===== src/rtl/mem_arbiter.sv =====
// mem_arbiter: round-robin arbiter sharing one single-port synchronous RAM between two masters
//
// Ports:
//   clk, rst            rising-edge clock, asynchronous active-high reset
//   setn                enable; low blocks new grants (an in-flight access still completes)
//   mK_req/write/addr/wdata   master K request (K = 0 cpu data port, K = 1 loader/DMA port)
//   mK_gnt              one-cycle pulse while master K's access is presented to the RAM
//   mK_rvalid/rdata     one-cycle response pulse; rdata carries the RAM read data for reads, 0 otherwise
//   ram_sel/write/addr/wdata  registered RAM command
//   ram_rdata           RAM read data, valid the cycle after a read access
//
// Optional feature (macro MEM_ARB_LOCK_EN): adds m0_lock/m1_lock. A grant taken with lock = 1
// keeps the bus for that master (the other master is ineligible) until it is granted with lock = 0.
module mem_arbiter #(
    parameter int AMSB = 7,
    parameter int DMSB = 7
) (
    input  logic          clk,
    input  logic          rst,
    input  logic          setn,
    input  logic          m0_req,
    input  logic          m0_write,
    input  logic [AMSB:0] m0_addr,
    input  logic [DMSB:0] m0_wdata,
`ifdef MEM_ARB_LOCK_EN
    input  logic          m0_lock,
    input  logic          m1_lock,
`endif
    output logic          m0_gnt,
    output logic          m0_rvalid,
    output logic [DMSB:0] m0_rdata,
    input  logic          m1_req,
    input  logic          m1_write,
    input  logic [AMSB:0] m1_addr,
    input  logic [DMSB:0] m1_wdata,
    output logic          m1_gnt,
    output logic          m1_rvalid,
    output logic [DMSB:0] m1_rdata,
    output logic          ram_sel,
    output logic          ram_write,
    output logic [AMSB:0] ram_addr,
    output logic [DMSB:0] ram_wdata,
    input  logic [DMSB:0] ram_rdata
);
    typedef enum logic [1:0] {IDLE, ACC, RSP} state_t;
    state_t        state_q, state_d;
    logic          prio_q, prio_d;
    logic          owner_q, owner_d;
    logic          rd_q, rd_d;
    logic [1:0]    gnt_q, gnt_d;
    logic [1:0]    rvalid_q, rvalid_d;
    logic          sel_q, sel_d;
    logic          write_q, write_d;
    logic [AMSB:0] addr_q, addr_d;
    logic [DMSB:0] wdata_q, wdata_d;
    logic          elig0, elig1, win, win_write, grant;
`ifdef MEM_ARB_LOCK_EN
    logic          lock_q, lock_d;
    logic          lock_own_q, lock_own_d;
    logic          win_lock;
`endif
    always_ff @(posedge clk or posedge rst) begin
        if (rst) begin
            state_q    <= IDLE;
            prio_q     <= 1'b0;
            owner_q    <= 1'b0;
            rd_q       <= 1'b0;
            gnt_q      <= '0;
            rvalid_q   <= '0;
            sel_q      <= 1'b0;
            write_q    <= 1'b0;
            addr_q     <= '0;
            wdata_q    <= '0;
`ifdef MEM_ARB_LOCK_EN
            lock_q     <= 1'b0;
            lock_own_q <= 1'b0;
`endif
        end else begin
            state_q    <= state_d;
            prio_q     <= prio_d;
            owner_q    <= owner_d;
            rd_q       <= rd_d;
            gnt_q      <= gnt_d;
            rvalid_q   <= rvalid_d;
            sel_q      <= sel_d;
            write_q    <= write_d;
            addr_q     <= addr_d;
            wdata_q    <= wdata_d;
`ifdef MEM_ARB_LOCK_EN
            lock_q     <= lock_d;
            lock_own_q <= lock_own_d;
`endif
        end
    end
    always_comb begin
`ifdef MEM_ARB_LOCK_EN
        // while a lock is held only its owner may compete
        elig0     = m0_req && !(lock_q && lock_own_q);
        elig1     = m1_req && !(lock_q && !lock_own_q);
`else
        elig0     = m0_req;
        elig1     = m1_req;
`endif
        win       = (elig0 && elig1) ? prio_q : elig1;
        win_write = win ? m1_write : m0_write;
        grant     = setn && (elig0 || elig1) && (state_q != ACC);
`ifdef MEM_ARB_LOCK_EN
        win_lock   = win ? m1_lock : m0_lock;
        lock_d     = lock_q;
        lock_own_d = lock_own_q;
`endif
        state_d  = IDLE;
        prio_d   = prio_q;
        owner_d  = owner_q;
        rd_d     = rd_q;
        gnt_d    = '0;
        rvalid_d = '0;
        sel_d    = 1'b0;
        write_d  = 1'b0;
        addr_d   = addr_q;
        wdata_d  = wdata_q;
        if (state_q == ACC) begin
            state_d  = RSP;
            rvalid_d = owner_q ? 2'b10 : 2'b01;
        end else if (grant) begin
            state_d = ACC;
            sel_d   = 1'b1;
            write_d = win_write;
            addr_d  = win ? m1_addr : m0_addr;
            wdata_d = win ? m1_wdata : m0_wdata;
            gnt_d   = win ? 2'b10 : 2'b01;
            owner_d = win;
            rd_d    = !win_write;
`ifdef MEM_ARB_LOCK_EN
            // a locked grant keeps priority where it is; an unlocked grant releases the lock
            prio_d     = win_lock ? prio_q : !win;
            lock_d     = win_lock;
            lock_own_d = win;
`else
            prio_d  = !win;
`endif
        end
    end
    assign m0_gnt    = gnt_q[0];
    assign m1_gnt    = gnt_q[1];
    assign m0_rvalid = rvalid_q[0];
    assign m1_rvalid = rvalid_q[1];
    // the RAM's read data only arrives during RSP, so it is steered by the registered response flags
    assign m0_rdata  = (rvalid_q[0] && rd_q) ? ram_rdata : '0;
    assign m1_rdata  = (rvalid_q[1] && rd_q) ? ram_rdata : '0;
    assign ram_sel   = sel_q;
    assign ram_write = write_q;
    assign ram_addr  = addr_q;
    assign ram_wdata = wdata_q;
endmodule

===== config.mk =====
export PLATFORM = asap7
export DESIGN_NAME = mem_arbiter
export DESIGN_NICKNAME = d
export VERILOG_FILES = /design/src/rtl/mem_arbiter.sv
export SDC_FILE = /design/constraint.sdc
export NUM_CORES = 1
export LEC_CHECK = 0
export ABC_AREA = 1
export BUFFER_PORTS_ARGS = -buffer_cell BUFx4_ASAP7_75t_R
export CAP_MARGIN = 15
export CORE_MARGIN = 1.2
export CORE_UTILIZATION = 40
export CORNER = TC
export DETAILED_ROUTE_END_ITERATION = 10
export PLACE_DENSITY = 0.81
export SYNTH_ARGS = -nofsm -noshare
export SYNTH_HDL_FRONTEND = slang
export SYNTH_SLANG_ARGS = --single-unit

===== constraint.sdc =====
# times in ps, capacitances in fF
create_clock -name clk -period 400 [get_ports clk]
set_input_delay 20 -clock clk [delete_from_list [all_inputs] [get_ports clk]]
set_output_delay 20 -clock clk [all_outputs]
set_load 10 [all_outputs]

==> results.txt, run 1 <==
----------------------------------------------------
[Run status]
  Result of the run ... finished, final reports clean

[Synthesis]
  Average size of a mapped cell ... 0.127 um^2
  Synthesized-area fraction occupied by ao, oa, aoi and oai cells ... approximately 27%
  Fraction of post-synthesis cell area in the top cell type by area ... 37.3%
  Synthesis Warnings ... 1
  Top post-synthesis cells by area ... DFFASRHQNx1 37%, OAI21x1 16%, INVx1 9.3%
  Simple-Gate Fraction of Synth Area ... 21.9%
  Post-synthesis sequential area ratio ... 37.3%
  Post-synthesis xor/xnor area fraction ... 0%
  Number of instances in the synthesized netlist ... 208
  Register bit count reported by yosys ... 26
  Adder and majority cell fraction of the synthesized area ... 0%
  Synth Cell Area ... 26.4 um^2
  Synth unique cells ... 15
  Most area-hungry cell type in the Yosys netlist ... DFFASRHQNx1
  Main combinational cell family by area after synthesis ... compound AO/OA/AOI/OAI gates

[CTS]
  Clock Latency Late Sink ... 51 ps
  Root buffer cell ... BUFx2
  Clock-pin slew on the worst setup and hold paths ... 45 ps
  Bufs on Longest Clock Path ... 2
  Clock net sink count ... 26
  H-tree depth ... 1
  Number of buffers created by CTS ... 3
  TritonCTS clock tree ... built

[STA]
  Post-route clock period utilization ... 66.3%
  Worst-case headroom to the max-slew limit ... 29.5%
  Time the final worst path needs with I/O delays and setup ... 265 ps
  Final worst slack ... 135 ps
  Setup TNS ... 0 ps
  Actual transition at the worst max-transition pin ... 226 ps
  Number of pins with negative max-slew slack in the final report ... 0
  Number of endpoints failing setup at the final stage ... 0
  Maximum frequency from static timing analysis ... 3770 MHz
  Setup repair after global routing missed its margin ... false
  Hold violation total from the final report ... 0
  Final setup skew ... 4.49 ps

[Global routing]
  M2 layer usage reported by global route ... 15.2%
  Wire length of the first global-routing pass ... 971 um
  M3 demand-to-capacity share in global routing ... 12.4%
  Fraction of M4 tracks used by global routing ... 2.59%
  Largest net degree at the start of global routing ... 27
  Most congested layer reported by global routing ... M2
  Via count of the first global-routing pass ... 2070
  Remaining global-route overflow ... 0
  Global-route total usage across every layer ... 6.69%

[Drt]
  First-iteration detailed-routing DRC count ... 26
  WL per Instance ... about 1.5 um
  Count of unresolved DRC violations after routing ... 0
  Final antenna-violating net count ... 0
  DR vias ... 2081
  First-pass detailed-route iteration total ... 2
  Final routed wirelength across all metal layers ... between 500 and 600 um
  Detailed-route vias per instance ... 5.49

[Power]
  Sw frac ... 49.5%
  Combinational share of power ... 58.1%
  Static power due to leakage ... 27.5 nW
  Cell internal pwr ... between 100 and 150 uW
  Pwr/cell area ... 7200 nW/um^2
  P_sw ... 135 uW
  Part of the power in registers ... 29.9%
  Proportion of power drawn by the clock network ... 12.1%
  Peak VDD IR ... 1.78 mV

[Critical path]
  Cells on worst reg2reg path ... 6
  Element type at the critical path start ... register
  Cells along the critical path ... INVx1 > AND3x1 > BUFx4
  Slowest cell on crit path ... DFFASRHQNx1
  Category of the critical setup timing path ... reg2out
  Crit path DAT ... 245 ps
  Delay of the slowest cell on the worst path ... 63 ps
  Worst-path maximum fanout ... 17
  Req. time, crit path ... 380 ps
  Critical path capture point type ... output port

[Place]
  Buffers added on ports ... 84
  HPWL after detailed placement ... 470 um
  Worst-case setup slack after placement ... 111 ps
  Last weighted congestion value of the routability-driven placer ... ~0.48

[Flow run]
  Max-cap viol count ... 0

[Floorplanning]
  Row count ... 29
  Die width ... 10.5 um
  Y dimension of the die ... between 10 and 15 um
  Starting density of the core ... between 40% and 50%
  Area enclosed by the die boundary ... 111 um^2
  Area of the core region ... 63.0 um^2
  Count of pins on the block boundary ... between 80 and 90

[Worst hold path]
  Path class of the lowest-slack min-delay path ... in2reg
  WHS Path Cells ... 4

[Finish]
  # fillers ... between 300 and 400
  Final #Nets ... 369
  Post-synthesis to final-layout area growth ... 43.5%
  Count of antenna diodes in the layout ... 0
  Fraction of final layout cells with drive strength greater than 1 ... 33.0%
  Final Core Density ... 60.1%
  Seq. cell area ... 9.86 um^2
  Footprint of the multi-input gates ... roughly 13 um^2

----------------------------------------------------
## sequential cells by signal (all words and copies together) (netlist names)
| signal | flops |
|---|---|
| ram_wdata | 8 |
| gnt_q | 2 |
| ram_addr | 8 |
| state_q | 2 |
| prio_q | 1 |
| rvalid_q | 2 |
| ram_write | 1 |
| owner_q | 1 |
| rd_q | 1 |
## layout make-up
| cell class | instances | share of cell area, % |
|---|---|---|
| clock inverters | 1 | 0.192 |
| flip-flops and latches | 26 | 26.0 |
| tie cells | 26 | 3.00 |
| inverters | 56 | 6.47 |
| multi-input cells | 114 | 34.4 |
| clock buffers | 3 | 0.577 |
| repair buffers | 95 | 24.9 |
| well taps | 58 | 4.46 |
## worst max-delay path, delay by kind of cell, from the launching register on
kind	cells	cell delay (ps)
buffers and inverters	2	89
flip-flops	1	63
AND/OR/NAND/NOR	1	39
## layout by cell type (no fill, tap or decap), drive strengths merged
| cell type | n |
|---|---|
| AND2 | 2 |
| AND3 | 18 |
| AOI21 | 11 |
| AOI211 | 10 |
| BUF | 98 |
| DFFASRHQN | 26 |
| INV | 57 |
| NAND2 | 20 |
| NAND3 | 7 |
| NOR2 | 10 |
| OAI21 | 36 |
| TIEHI | 26 |
## per-stage QoR
stage / cell area (um^2) / power [mW] / hold slack [ps] / std cells
finish: 37.9 / 0.273 / 2.21 / 379
global route: 37.9 / 0.282 / 2.57 / 379
CTS: 37.9 / 0.275 / 2.49 / 379
detailed placement: 37.1 / 0.242 / 53.0 / 368
global placement: 37.1 / 0.241 / 52.8 / 368
floorplan: 27.5 / 0.200 / 27.7 / 233
## cells in the mapped netlist
cell          n
INVx1        56
OAI21x1      36
DFFASRHQNx1  26
AND3x1       18
NAND2x1      16
AOI21x1      11
AOI211x1     10
NOR2x1        9
BUFx2         8
NAND3x1       7
NAND2x2       4
BUFx6f        3
AND2x2        2
NOR2x2        1
TIEHIx1       1
## power by group through the flow
stage	Clock, mW	Combinational, mW	Sequential, mW
after floorplan	0	0.116	0.0838
after global placement	0	0.157	0.0837
after detailed placement	0	0.158	0.0838
after CTS	0.0336	0.160	0.0815
after global routing	0.0352	0.165	0.0821
final	0.0329	0.158	0.0814
## final timing paths
kind	startpoint	end	slack [ps]
max in group asynchronous	rst	ram_wdata[4]$_DFFE_PP0P_	335
min	m1_write	rd_q$_DFFE_PP0P_	2
max reg2reg	prio_q$_DFFE_PP0P_	ram_addr[1]$_DFFE_PP0P_	138
max	rd_q$_DFFE_PP0P_	m0_rdata[6]	135
min in group asynchronous	rst	ram_wdata[2]$_DFFE_PP0P_	25
min reg2reg	owner_q$_DFFE_PP0P_	owner_q$_DFFE_PP0P_	60
## routing by layer
layer / share of wire, % / up-vias / wire length [um]
M1: - / 847 / -
M2: 38 / 1057 / 219
M3: 43 / 145 / 253
M4: 13 / 32 / 73
M5: 6.3 / 0 / 37
M6: 0 / 0 / 0
M7: 0 / - / 0
## kinds of logic (layout without fill, tap and decap cells)
group | Yosys count | in the layout
buffers and inverters | 67 | 155
AOI/OAI and AO/OA | 57 | 57
and+or+nand+nor | 57 | 57
DFF | 26 | 26
other | 1 | 26
## repair_timing
action / 4_1_cts / 5_1_grt
resized for setup: 0 / 0
endpoints found under the hold margin: 7 / 0
setup buffers: 0 / 0
hold buffers: 7 / 0
Note: power is estimated with default switching activity, not from simulation.
==> inputs of run 2 (changes only) <==
Settings changed: ABC_AREA 1 to 0, PLACE_DENSITY 0.81 to 0.87.
Clock period 400 ps to 218 ps, I/O delays scaled along.
==> run 2 against run 1 <==
The run now ends with negative setup slack unresolved. Sequential share of layout area is 1.4 points higher. Hold slack worse by 0.20 ps. Register-to-register slack worse by 150 ps. Global-route usage is 1.8 points higher. Final area is 5.2% lower. Worst setup slack worse by 150 ps. Routed wire length is 3.1% higher. Flip-flop and latch count stayed put. Non-clock buffer count is 42 higher. Synthesized cell count is 38% lower. Final cell count is 9.8% lower. Power is 79% higher.
==> results.txt, run 2 <==
----------------------------------------------------
[CTS]
  TritonCTS clock tree ... built
  Number of buffers created by CTS ... 3 (unchanged)
  Bufs on Longest Clock Path ... 2 (unchanged)
  Clock-pin slew on the worst setup and hold paths ... 49 ps (+4 ps)
  Root buffer cell ... BUFx2
  Clock net sink count ... 26 (unchanged)
  Clock Latency Late Sink ... 53 ps (+2 ps)
  H-tree depth ... 1 (unchanged)

[Finish]
  Count of antenna diodes in the layout ... 0 (unchanged)
  Final #Nets ... 340 (-7.9%)
  Post-synthesis to final-layout area growth ... 84.8%
  Fraction of final layout cells with drive strength greater than 1 ... 62.7% (+30 points)
  Final std cell area, no fill ... 35.9 um^2 (-5.2%)
  Final cell count without fillers ... 342 (-9.8%)
  Most frequent standard cell in the layout excluding fill and tap cells ... BUFx4
  Leading cell types in the layout, fill and taps excluded ... 68 x BUFx4, 43 x BUFx2, 26 x INVx1, 26 x DFFASRHQNx1, 26 x TIEHIx1
  Final Core Density ... 77.0% (+17 points)

[Global routing]
  Largest net degree at the start of global routing ... 27 (unchanged)
  Remaining global-route overflow ... 0 (unchanged)
  Global-route total usage across every layer ... 8.52% (+1.8 points)
  Wire length of the first global-routing pass ... 947 um (-2.5%)
  Via count of the first global-routing pass ... 1970 (-4.8%)

[Drt]
  First-iteration detailed-routing DRC count ... 42 (+62%)
  DR vias ... 1928 (-7.4%)
  WL per Instance ... 1.76 um (+14%)
  Final antenna-violating net count ... 0 (unchanged)
  Detailed-route vias per instance ... 5.64 (+2.7%)
  First-pass detailed-route iteration total ... 4 (+2)
  Count of unresolved DRC violations after routing ... 0 (unchanged)
  Final routed wirelength across all metal layers ... 602 um (+3.1%)

[STA]
  Number of pins with negative max-slew slack in the final report ... 0 (unchanged)
  Worst-case headroom to the max-slew limit ... 74.6% (+45 points)
  Actual transition at the worst max-transition pin ... 81.1 ps (-145 ps)
  Maximum frequency from static timing analysis ... ~4300 MHz
  Setup repair after global routing missed its margin ... true
  Post-route clock period utilization ... 106%
  Time the final worst path needs with I/O delays and setup ... 231 ps
  Hold WS ... 2.00 ps (-0.203 ps)
  Hold violation total from the final report ... 0 (unchanged)
  Number of endpoints failing setup at the final stage ... 34 (+34)
  Final worst slack ... -13.3 ps (-148 ps)
  Final setup skew ... 6.59 ps (+2.10 ps)

[Power]
  Proportion of power drawn by the clock network ... 12.6% (+0.5 points)
  Pwr/cell area ... 13600 nW/um^2 (+88%)
  P_sw ... 213 uW (+58%)
  Combinational share of power ... 55.2% (-2.9 points)
  Peak VDD IR ... 3.28 mV (+85%)
  Part of the power in registers ... 32.3% (+2.4 points)
  Static power due to leakage ... 32.9 nW (+20%)
  Cell internal pwr ... 274 uW (+99%)
  Sw frac ... 43.7% (-5.8 points)

[Critical path]
  Delay of the slowest cell on the worst path ... 73 ps (+10 ps)
  Worst-path maximum fanout ... 7 (-10)
  Req. time, crit path ... 256 ps (-124 ps)
  Category of the critical setup timing path ... reg2reg
  Critical path capture point type ... register
  Slowest cell on crit path ... DFFASRHQNx1
  Worst Path Buf+Inv ... 3 (+1)
  Crit-path leading delay family ... flip-flops
  Element type at the critical path start ... register
  Crit path DAT ... 269 ps (+24 ps)
  Cells along the critical path ... INVx4 > AO221x2 > BUFx6f > INVx6 > AND3x1 > AO221x1

[Synthesis]
  Synthesis Warnings ... 1 (unchanged)
  Average size of a mapped cell ... 0.151 um^2 (+19%)
  Ranking of synthesized cells by instance count ... 26 x DFFASRHQNx1, 26 x INVx1, 24 x AND2x2
  Post-synthesis sequential area ratio ... 50.7% (+13 points)
  Fraction of post-synthesis cell area in the top cell type by area ... 50.7% (+13 points)
  Fraction of synthesis flops using an asynchronous set or reset pin ... 100% (unchanged)
  Register bit count reported by yosys ... 26 (unchanged)
  Most area-hungry cell type in the Yosys netlist ... DFFASRHQNx1
  Synth unique cells ... 23 (+8)
  Dominant register cell in the synthesized netlist ... DFFASRHQNx1
  Top post-synthesis cells by area ... DFFASRHQNx1 51%, AO221x1 11%, AND2x2 11%
  Number of instances in the synthesized netlist ... 129 (-38%)
  Synth Cell Area ... 19.4 um^2 (-26%)

[Place]
  Placed Cells ... 290 (-21%)
  HPWL after detailed placement ... 410 um (-13%)
  Buffers added on ports ... 84 (unchanged)
  Area of placed instances ... 30.6 um^2 (-17%)
  Worst-case setup slack after placement ... -5.52 ps (-116 ps)
  Last weighted congestion value of the routability-driven placer ... 0.504 (+4.2%)

[Floorplanning]
  Die width ... 9.37 um (-11%)
  Count of pins on the block boundary ... 85 (unchanged)
  Area enclosed by the die boundary ... 87.8 um^2 (-21%)
  Area of the core region ... 46.7 um^2 (-26%)
  Y dimension of the die ... 9.37 um (-11%)
  Row count ... 25 (-14%)
  Starting density of the core ... 41.7% (-0.23 points)

[Run status]
  Violated checks ... negative setup slack
  Result of the run ... complete, but fails checks

[Worst hold path]
  Path class of the lowest-slack min-delay path ... in2reg

[Flow run]
  Max-cap viol count ... 0 (unchanged)

----------------------------------------------------
[run 2: changes by cell type after synthesis, sizes merged, moves of 6 or more]
cell / delta
OA21: +6
AO221: +17
NAND2: -18
NAND3: -7
INV: -28
AOI21: -10
OAI21: -36
NOR2: -7
AOI211: -10
AND2: +22
BUF: -6
[run 2: cell type report]
class,count,area [um^2]
repair buffers,137,13.8
fillers,201,10.7
tie cells,26,1.14
flip-flops and latches,26,9.86
multi-input cells,70,7.92
clock inverters,1,0.0729
well taps,50,1.46
inverters,28,1.34
clock buffers,3,0.219
repair inverters,1,0.102
[run 2: through the flow]
step	power, mW	setup TNS [ps]
after floorplan	0.324	-263
after global placement	0.399	-1.25
after detailed placement	0.401	-25.5
after CTS	0.482	-203
after global routing	0.499	-501
final	0.487	-302
[run 2: cell families after synthesis]
kind of cell           synth area share (%)
DFF                                    50.7
buffers and inverters                  10.8
other                                 0.225
and+or+nand+nor                        19.6
AOI/OAI and AO/OA                      18.7
[run 2: power by group through the flow]
stage / registers [mW] / logic [mW] / clock network, mW
4_1_cts: 0.157 / 0.264 / 0.0606
3_3_place_gp: 0.160 / 0.239 / 0
2_1_floorplan: 0.159 / 0.165 / 0
5_1_grt: 0.159 / 0.277 / 0.0637
6_report: 0.157 / 0.269 / 0.0612
3_5_place_dp: 0.161 / 0.240 / 0
[run 2: worst register-to-register path, stage delays in order, from the launching register on]
cell and delay, ps:
DFFASRHQNx1 73, INVx4 10, AO221x2 45, BUFx6f 27, INVx6 14, AND3x1 27, AO221x1 22
[run 2: repair_timing]
action                                  in CTS  in global routing
pin swaps                                   28                  7
hold buffers                                36                  4
cloned                                       2                  0
endpoints found under the setup margin      33                 35
hold endpoints to repair                    41                  4
gates resized for setup                     38                  6
setup buffers                                6                  1
[run 2: metal layers]
metal  routed length [um]  vias to the layer above  part of all wire (%)  global-route usage [%]
M5                     26                        0                   4.3                    2.86
M6                      0                        0                     0                       0
M4                     84                       29                    14                    4.76
M3                    294                      183                    49                    17.4
M1                      -                      729                     -                       -
M2                    197                      987                    33                    16.6
M7                      0                        -                     0                       0
[run 2: worst paths after layout]
kind                                 startpoint                  endpoint  slack (ps)  cells after the start
min in group asynchronous                   rst     rvalid_q[0]$_DFF_PP0_           6                      4
max in group asynchronous                   rst  ram_wdata[4]$_DFFE_PP0P_         184                      4
hold / removal                      m1_wdata[6]  ram_wdata[6]$_DFFE_PP0P_           2                      3
setup reg to reg           state_q[0]$_DFF_PP0_   ram_addr[4]$_DFFE_PP0P_         -13                      6
hold reg to reg             owner_q$_DFFE_PP0P_     rvalid_q[0]$_DFF_PP0_          62                      1
setup / recovery           state_q[0]$_DFF_PP0_   ram_addr[4]$_DFFE_PP0P_         -13                      6
==> inputs of run 3 (changes only) <==
--- a/config.mk
+++ b/config.mk
@@ -14,3 +14,5 @@
 export DETAILED_ROUTE_END_ITERATION = 10
+export HOLD_SLACK_MARGIN = 5.0
 export PLACE_DENSITY = 0.87
+export SETUP_SLACK_MARGIN = 50.0
 export SYNTH_ARGS = -nofsm -noshare
--- a/constraint.sdc
+++ b/constraint.sdc
@@ -4,2 +4,2 @@
 set_output_delay 10.9 -clock clk [all_outputs]
-set_load 10 [all_outputs]
+set_load 5 [all_outputs]
==> run 3 against run 2 <==
The run still ends with negative setup slack unresolved. Final area rose by 5.1%. Non-clock buffer count rose by 7. Register-to-register slack barely moved. Final cell count rose by 2.0%. Critical path type unchanged. Critical endpoint is now ram_wdata[6]$_DFFE_PP0P_.
==> results.txt, run 3 (synthesis results as in run 2) <==
----------------------------------------------------
[Critical path]
  Worst reg-to-reg setup slack ... -12 ps (about the same)
  Crit path DAT ... 269 ps (about the same)
  Critical path capture point type ... register
  Cells on worst reg2reg path ... 6 (unchanged)
  Element type at the critical path start ... register
  Category of the critical setup timing path ... reg2reg
  Reg-to-reg critical path endpoint ... ram_wdata[6]$_DFFE_PP0P_
  R2r startpoint ... state_q[0]$_DFF_PP0_
  Req. time, crit path ... 257 ps (about the same)
  Worst-path maximum fanout ... 7 (unchanged)

[Run status]
  Result of the run ... complete, but fails checks
  Violated checks ... negative setup slack

[Place]
  Area of placed instances ... 30.5 um^2 (-0.19%)
  HPWL after detailed placement ... 388 um (-5.2%)
  Last weighted congestion value of the routability-driven placer ... 0.494 (-1.8%)
  Buffers added on ports ... 84 (unchanged)

[Floorplanning]
  Starting density of the core ... 41.7% (unchanged)
  Die width ... 9.37 um (unchanged)
  Count of pins on the block boundary ... 85 (unchanged)
  Y dimension of the die ... 9.37 um (unchanged)
  Row count ... 25 (unchanged)
  Area enclosed by the die boundary ... 87.8 um^2 (unchanged)
  Area of the core region ... 46.7 um^2 (unchanged)

[Power]
  Proportion of power drawn by the clock network ... 12.8% (+0.2 points)
  Combinational share of power ... 53.4% (-1.8 points)
  Cell internal pwr ... 299 uW (+8.9%)
  Static power due to leakage ... 36.1 nW (+9.8%)
  Pwr/cell area ... 12600 nW/um^2 (-7.2%)
  Peak VDD IR ... 3.09 mV (-5.8%)
  Sw frac ... 37.2% (-6.5 points)
  Part of the power in registers ... 33.8% (+1.5 points)
  P_sw ... 177 uW (-17%)

[STA]
  Hold WS ... 5.08 ps (+3.08 ps)
  Post-route clock period utilization ... 106% (-0.52 points)
  Setup repair after global routing missed its margin ... true
  Time the final worst path needs with I/O delays and setup ... 230 ps (-1.13 ps)
  Number of pins with negative max-slew slack in the final report ... 0 (unchanged)
  Number of endpoints failing setup at the final stage ... 34 (unchanged)
  Setup TNS ... -275 ps (+26.9 ps)
  Maximum frequency from static timing analysis ... 4340 MHz (+0.49%)
  Hold violation total from the final report ... 0 (unchanged)
  Final worst slack ... -12.2 ps (+1.13 ps)
  Actual transition at the worst max-transition pin ... 80.9 ps (-0.189 ps)
  Final setup skew ... 5.41 ps (-1.18 ps)
  Worst-case headroom to the max-slew limit ... 74.7% (about the same)

[Global routing]
  Largest net degree at the start of global routing ... 27 (unchanged)
  Global-route total usage across every layer ... 8.57% (+0.047 points)
  Wire length of the first global-routing pass ... 945 um (-0.21%)
  Via count of the first global-routing pass ... 1917 (-2.7%)
  Most congested layer reported by global routing ... M2
  Fraction of M4 tracks used by global routing ... 3.96% (-0.79 points)
  Remaining global-route overflow ... 0 (unchanged)
  M3 demand-to-capacity share in global routing ... 17.1% (-0.25 points)
  M2 layer usage reported by global route ... 18.0% (+1.4 points)

[Flow run]
  Max-cap viol count ... 0 (unchanged)

[Drt]
  Final routed wirelength across all metal layers ... 625 um (+3.8%)
  Count of unresolved DRC violations after routing ... 0 (unchanged)
  WL per Instance ... 1.79 um (+1.7%)
  DR vias ... 1928 (unchanged)
  First-iteration detailed-routing DRC count ... 41 (-2.4%)
  Final antenna-violating net count ... 0 (unchanged)
  First-pass detailed-route iteration total ... 4 (unchanged)
  Detailed-route vias per instance ... 5.52 (-2.0%)

[Finish]
  Most frequent standard cell in the layout excluding fill and tap cells ... BUFx4
  Final #Nets ... 347 (+2.1%)
  Post-synthesis to final-layout area growth ... 94.2%
  Leading cell types in the layout, fill and taps excluded ... 46 x BUFx4, 45 x BUFx6f, 44 x BUFx2, 26 x DFFASRHQNx1, 26 x TIEHIx1
  Fraction of final layout cells with drive strength greater than 1 ... 67.9% (+5.2 points)
  Final Core Density ... 80.9% (+3.9 points)
  Final std cell area, no fill ... 37.7 um^2 (+5.1%)
  # fillers ... 195 (-3.0%)
  Count of antenna diodes in the layout ... 0 (unchanged)

[CTS]
  TritonCTS clock tree ... built
  Number of buffers created by CTS ... 3 (unchanged)
  Clock-pin slew on the worst setup and hold paths ... 48 ps (about the same)
  Clock Latency Late Sink ... 52 ps (about the same)
  Clock net sink count ... 26 (unchanged)
  Bufs on Longest Clock Path ... 2 (unchanged)
  Root buffer cell ... BUFx2
  H-tree depth ... 1 (unchanged)

[Worst hold path]
  Path class of the lowest-slack min-delay path ... in2async

----------------------------------------------------
[run 3: changes by cell type in the layout (fill, tap and decap cells not counted), sizes merged]
cell,previous run,this run
BUF,140,147
[run 3: worst max path at each step]
stage | to | cells past startpoint | slack (ps) | startpoint
2_1_floorplan | ram_write$_DFF_PP0_ | 6 | -13 | state_q[0]$_DFF_PP0_
3_3_place_gp | ram_wdata[6]$_DFFE_PP0P_ | 4 | 2 | state_q[0]$_DFF_PP0_
3_5_place_dp | ram_wdata[6]$_DFFE_PP0P_ | 4 | -0.7 | state_q[0]$_DFF_PP0_
4_1_cts | m1_rdata[1] | 3 | -8 | rd_q$_DFFE_PP0P_
5_1_grt | m1_rdata[7] | 3 | -21 | rd_q$_DFFE_PP0P_
6_report | ram_wdata[6]$_DFFE_PP0P_ | 6 | -12 | state_q[0]$_DFF_PP0_
[run 3: worst max-delay path: stages (launching register included)]
cell,delay (ps)
DFFASRHQNx1,75
INVx4,11
AO221x2,40
BUFx6f,26
INVx6,13
AND3x1,27
AO221x2,23
[run 3: routing by layer]
metal | wire length, um | part of all wire [%] | vias to the layer above
M1 | - | - | 743
M2 | 209 | 33 | 979
M3 | 304 | 49 | 176
M4 | 86 | 14 | 30
M5 | 24 | 3.8 | 0
M6 | 0 | 0 | 0
M7 | 0 | 0 | -
[run 3: cell type report]
type	instances	area, um^2	area share, %
repair buffers	144	15.5	41.0
multi-input cells	70	7.92	21.0
flip-flops and latches	26	9.86	26.1
tie cells	26	1.14	3.01
inverters	28	1.52	4.02
clock buffers	3	0.219	0.579
clock inverters	1	0.0729	0.193
repair inverters	1	0.102	0.270
well taps	50	1.46	3.86
[run 3: power by group through the flow]
stage	logic, mW	registers, mW	clock network [mW]
finish	0.254	0.160	0.0609
floorplan	0.116	0.159	0
global placement	0.188	0.160	0
detailed placement	0.189	0.160	0
global route	0.263	0.162	0.0638
CTS	0.231	0.157	0.0592
[run 3: metrics by stage]
step / instances / setup WS, ps / total power, mW
after CTS: 343 / -8.25 / 0.448
after global placement: 290 / 2.42 / 0.348
after detailed placement: 290 / -0.690 / 0.349
final: 349 / -12.2 / 0.475
after global routing: 349 / -21.3 / 0.488
after floorplan: 154 / -12.8 / 0.275
[run 3: what timing repair did]
action / 4_1_cts / 5_1_grt
hold buffers: 41 / 0
setup buffers: 6 / 6
resized for setup: 74 / 28
pin swaps: 24 / 10
cloned: 2 / 0
hold endpoints to repair: 44 / 0
setup endpoints to repair: 59 / 61
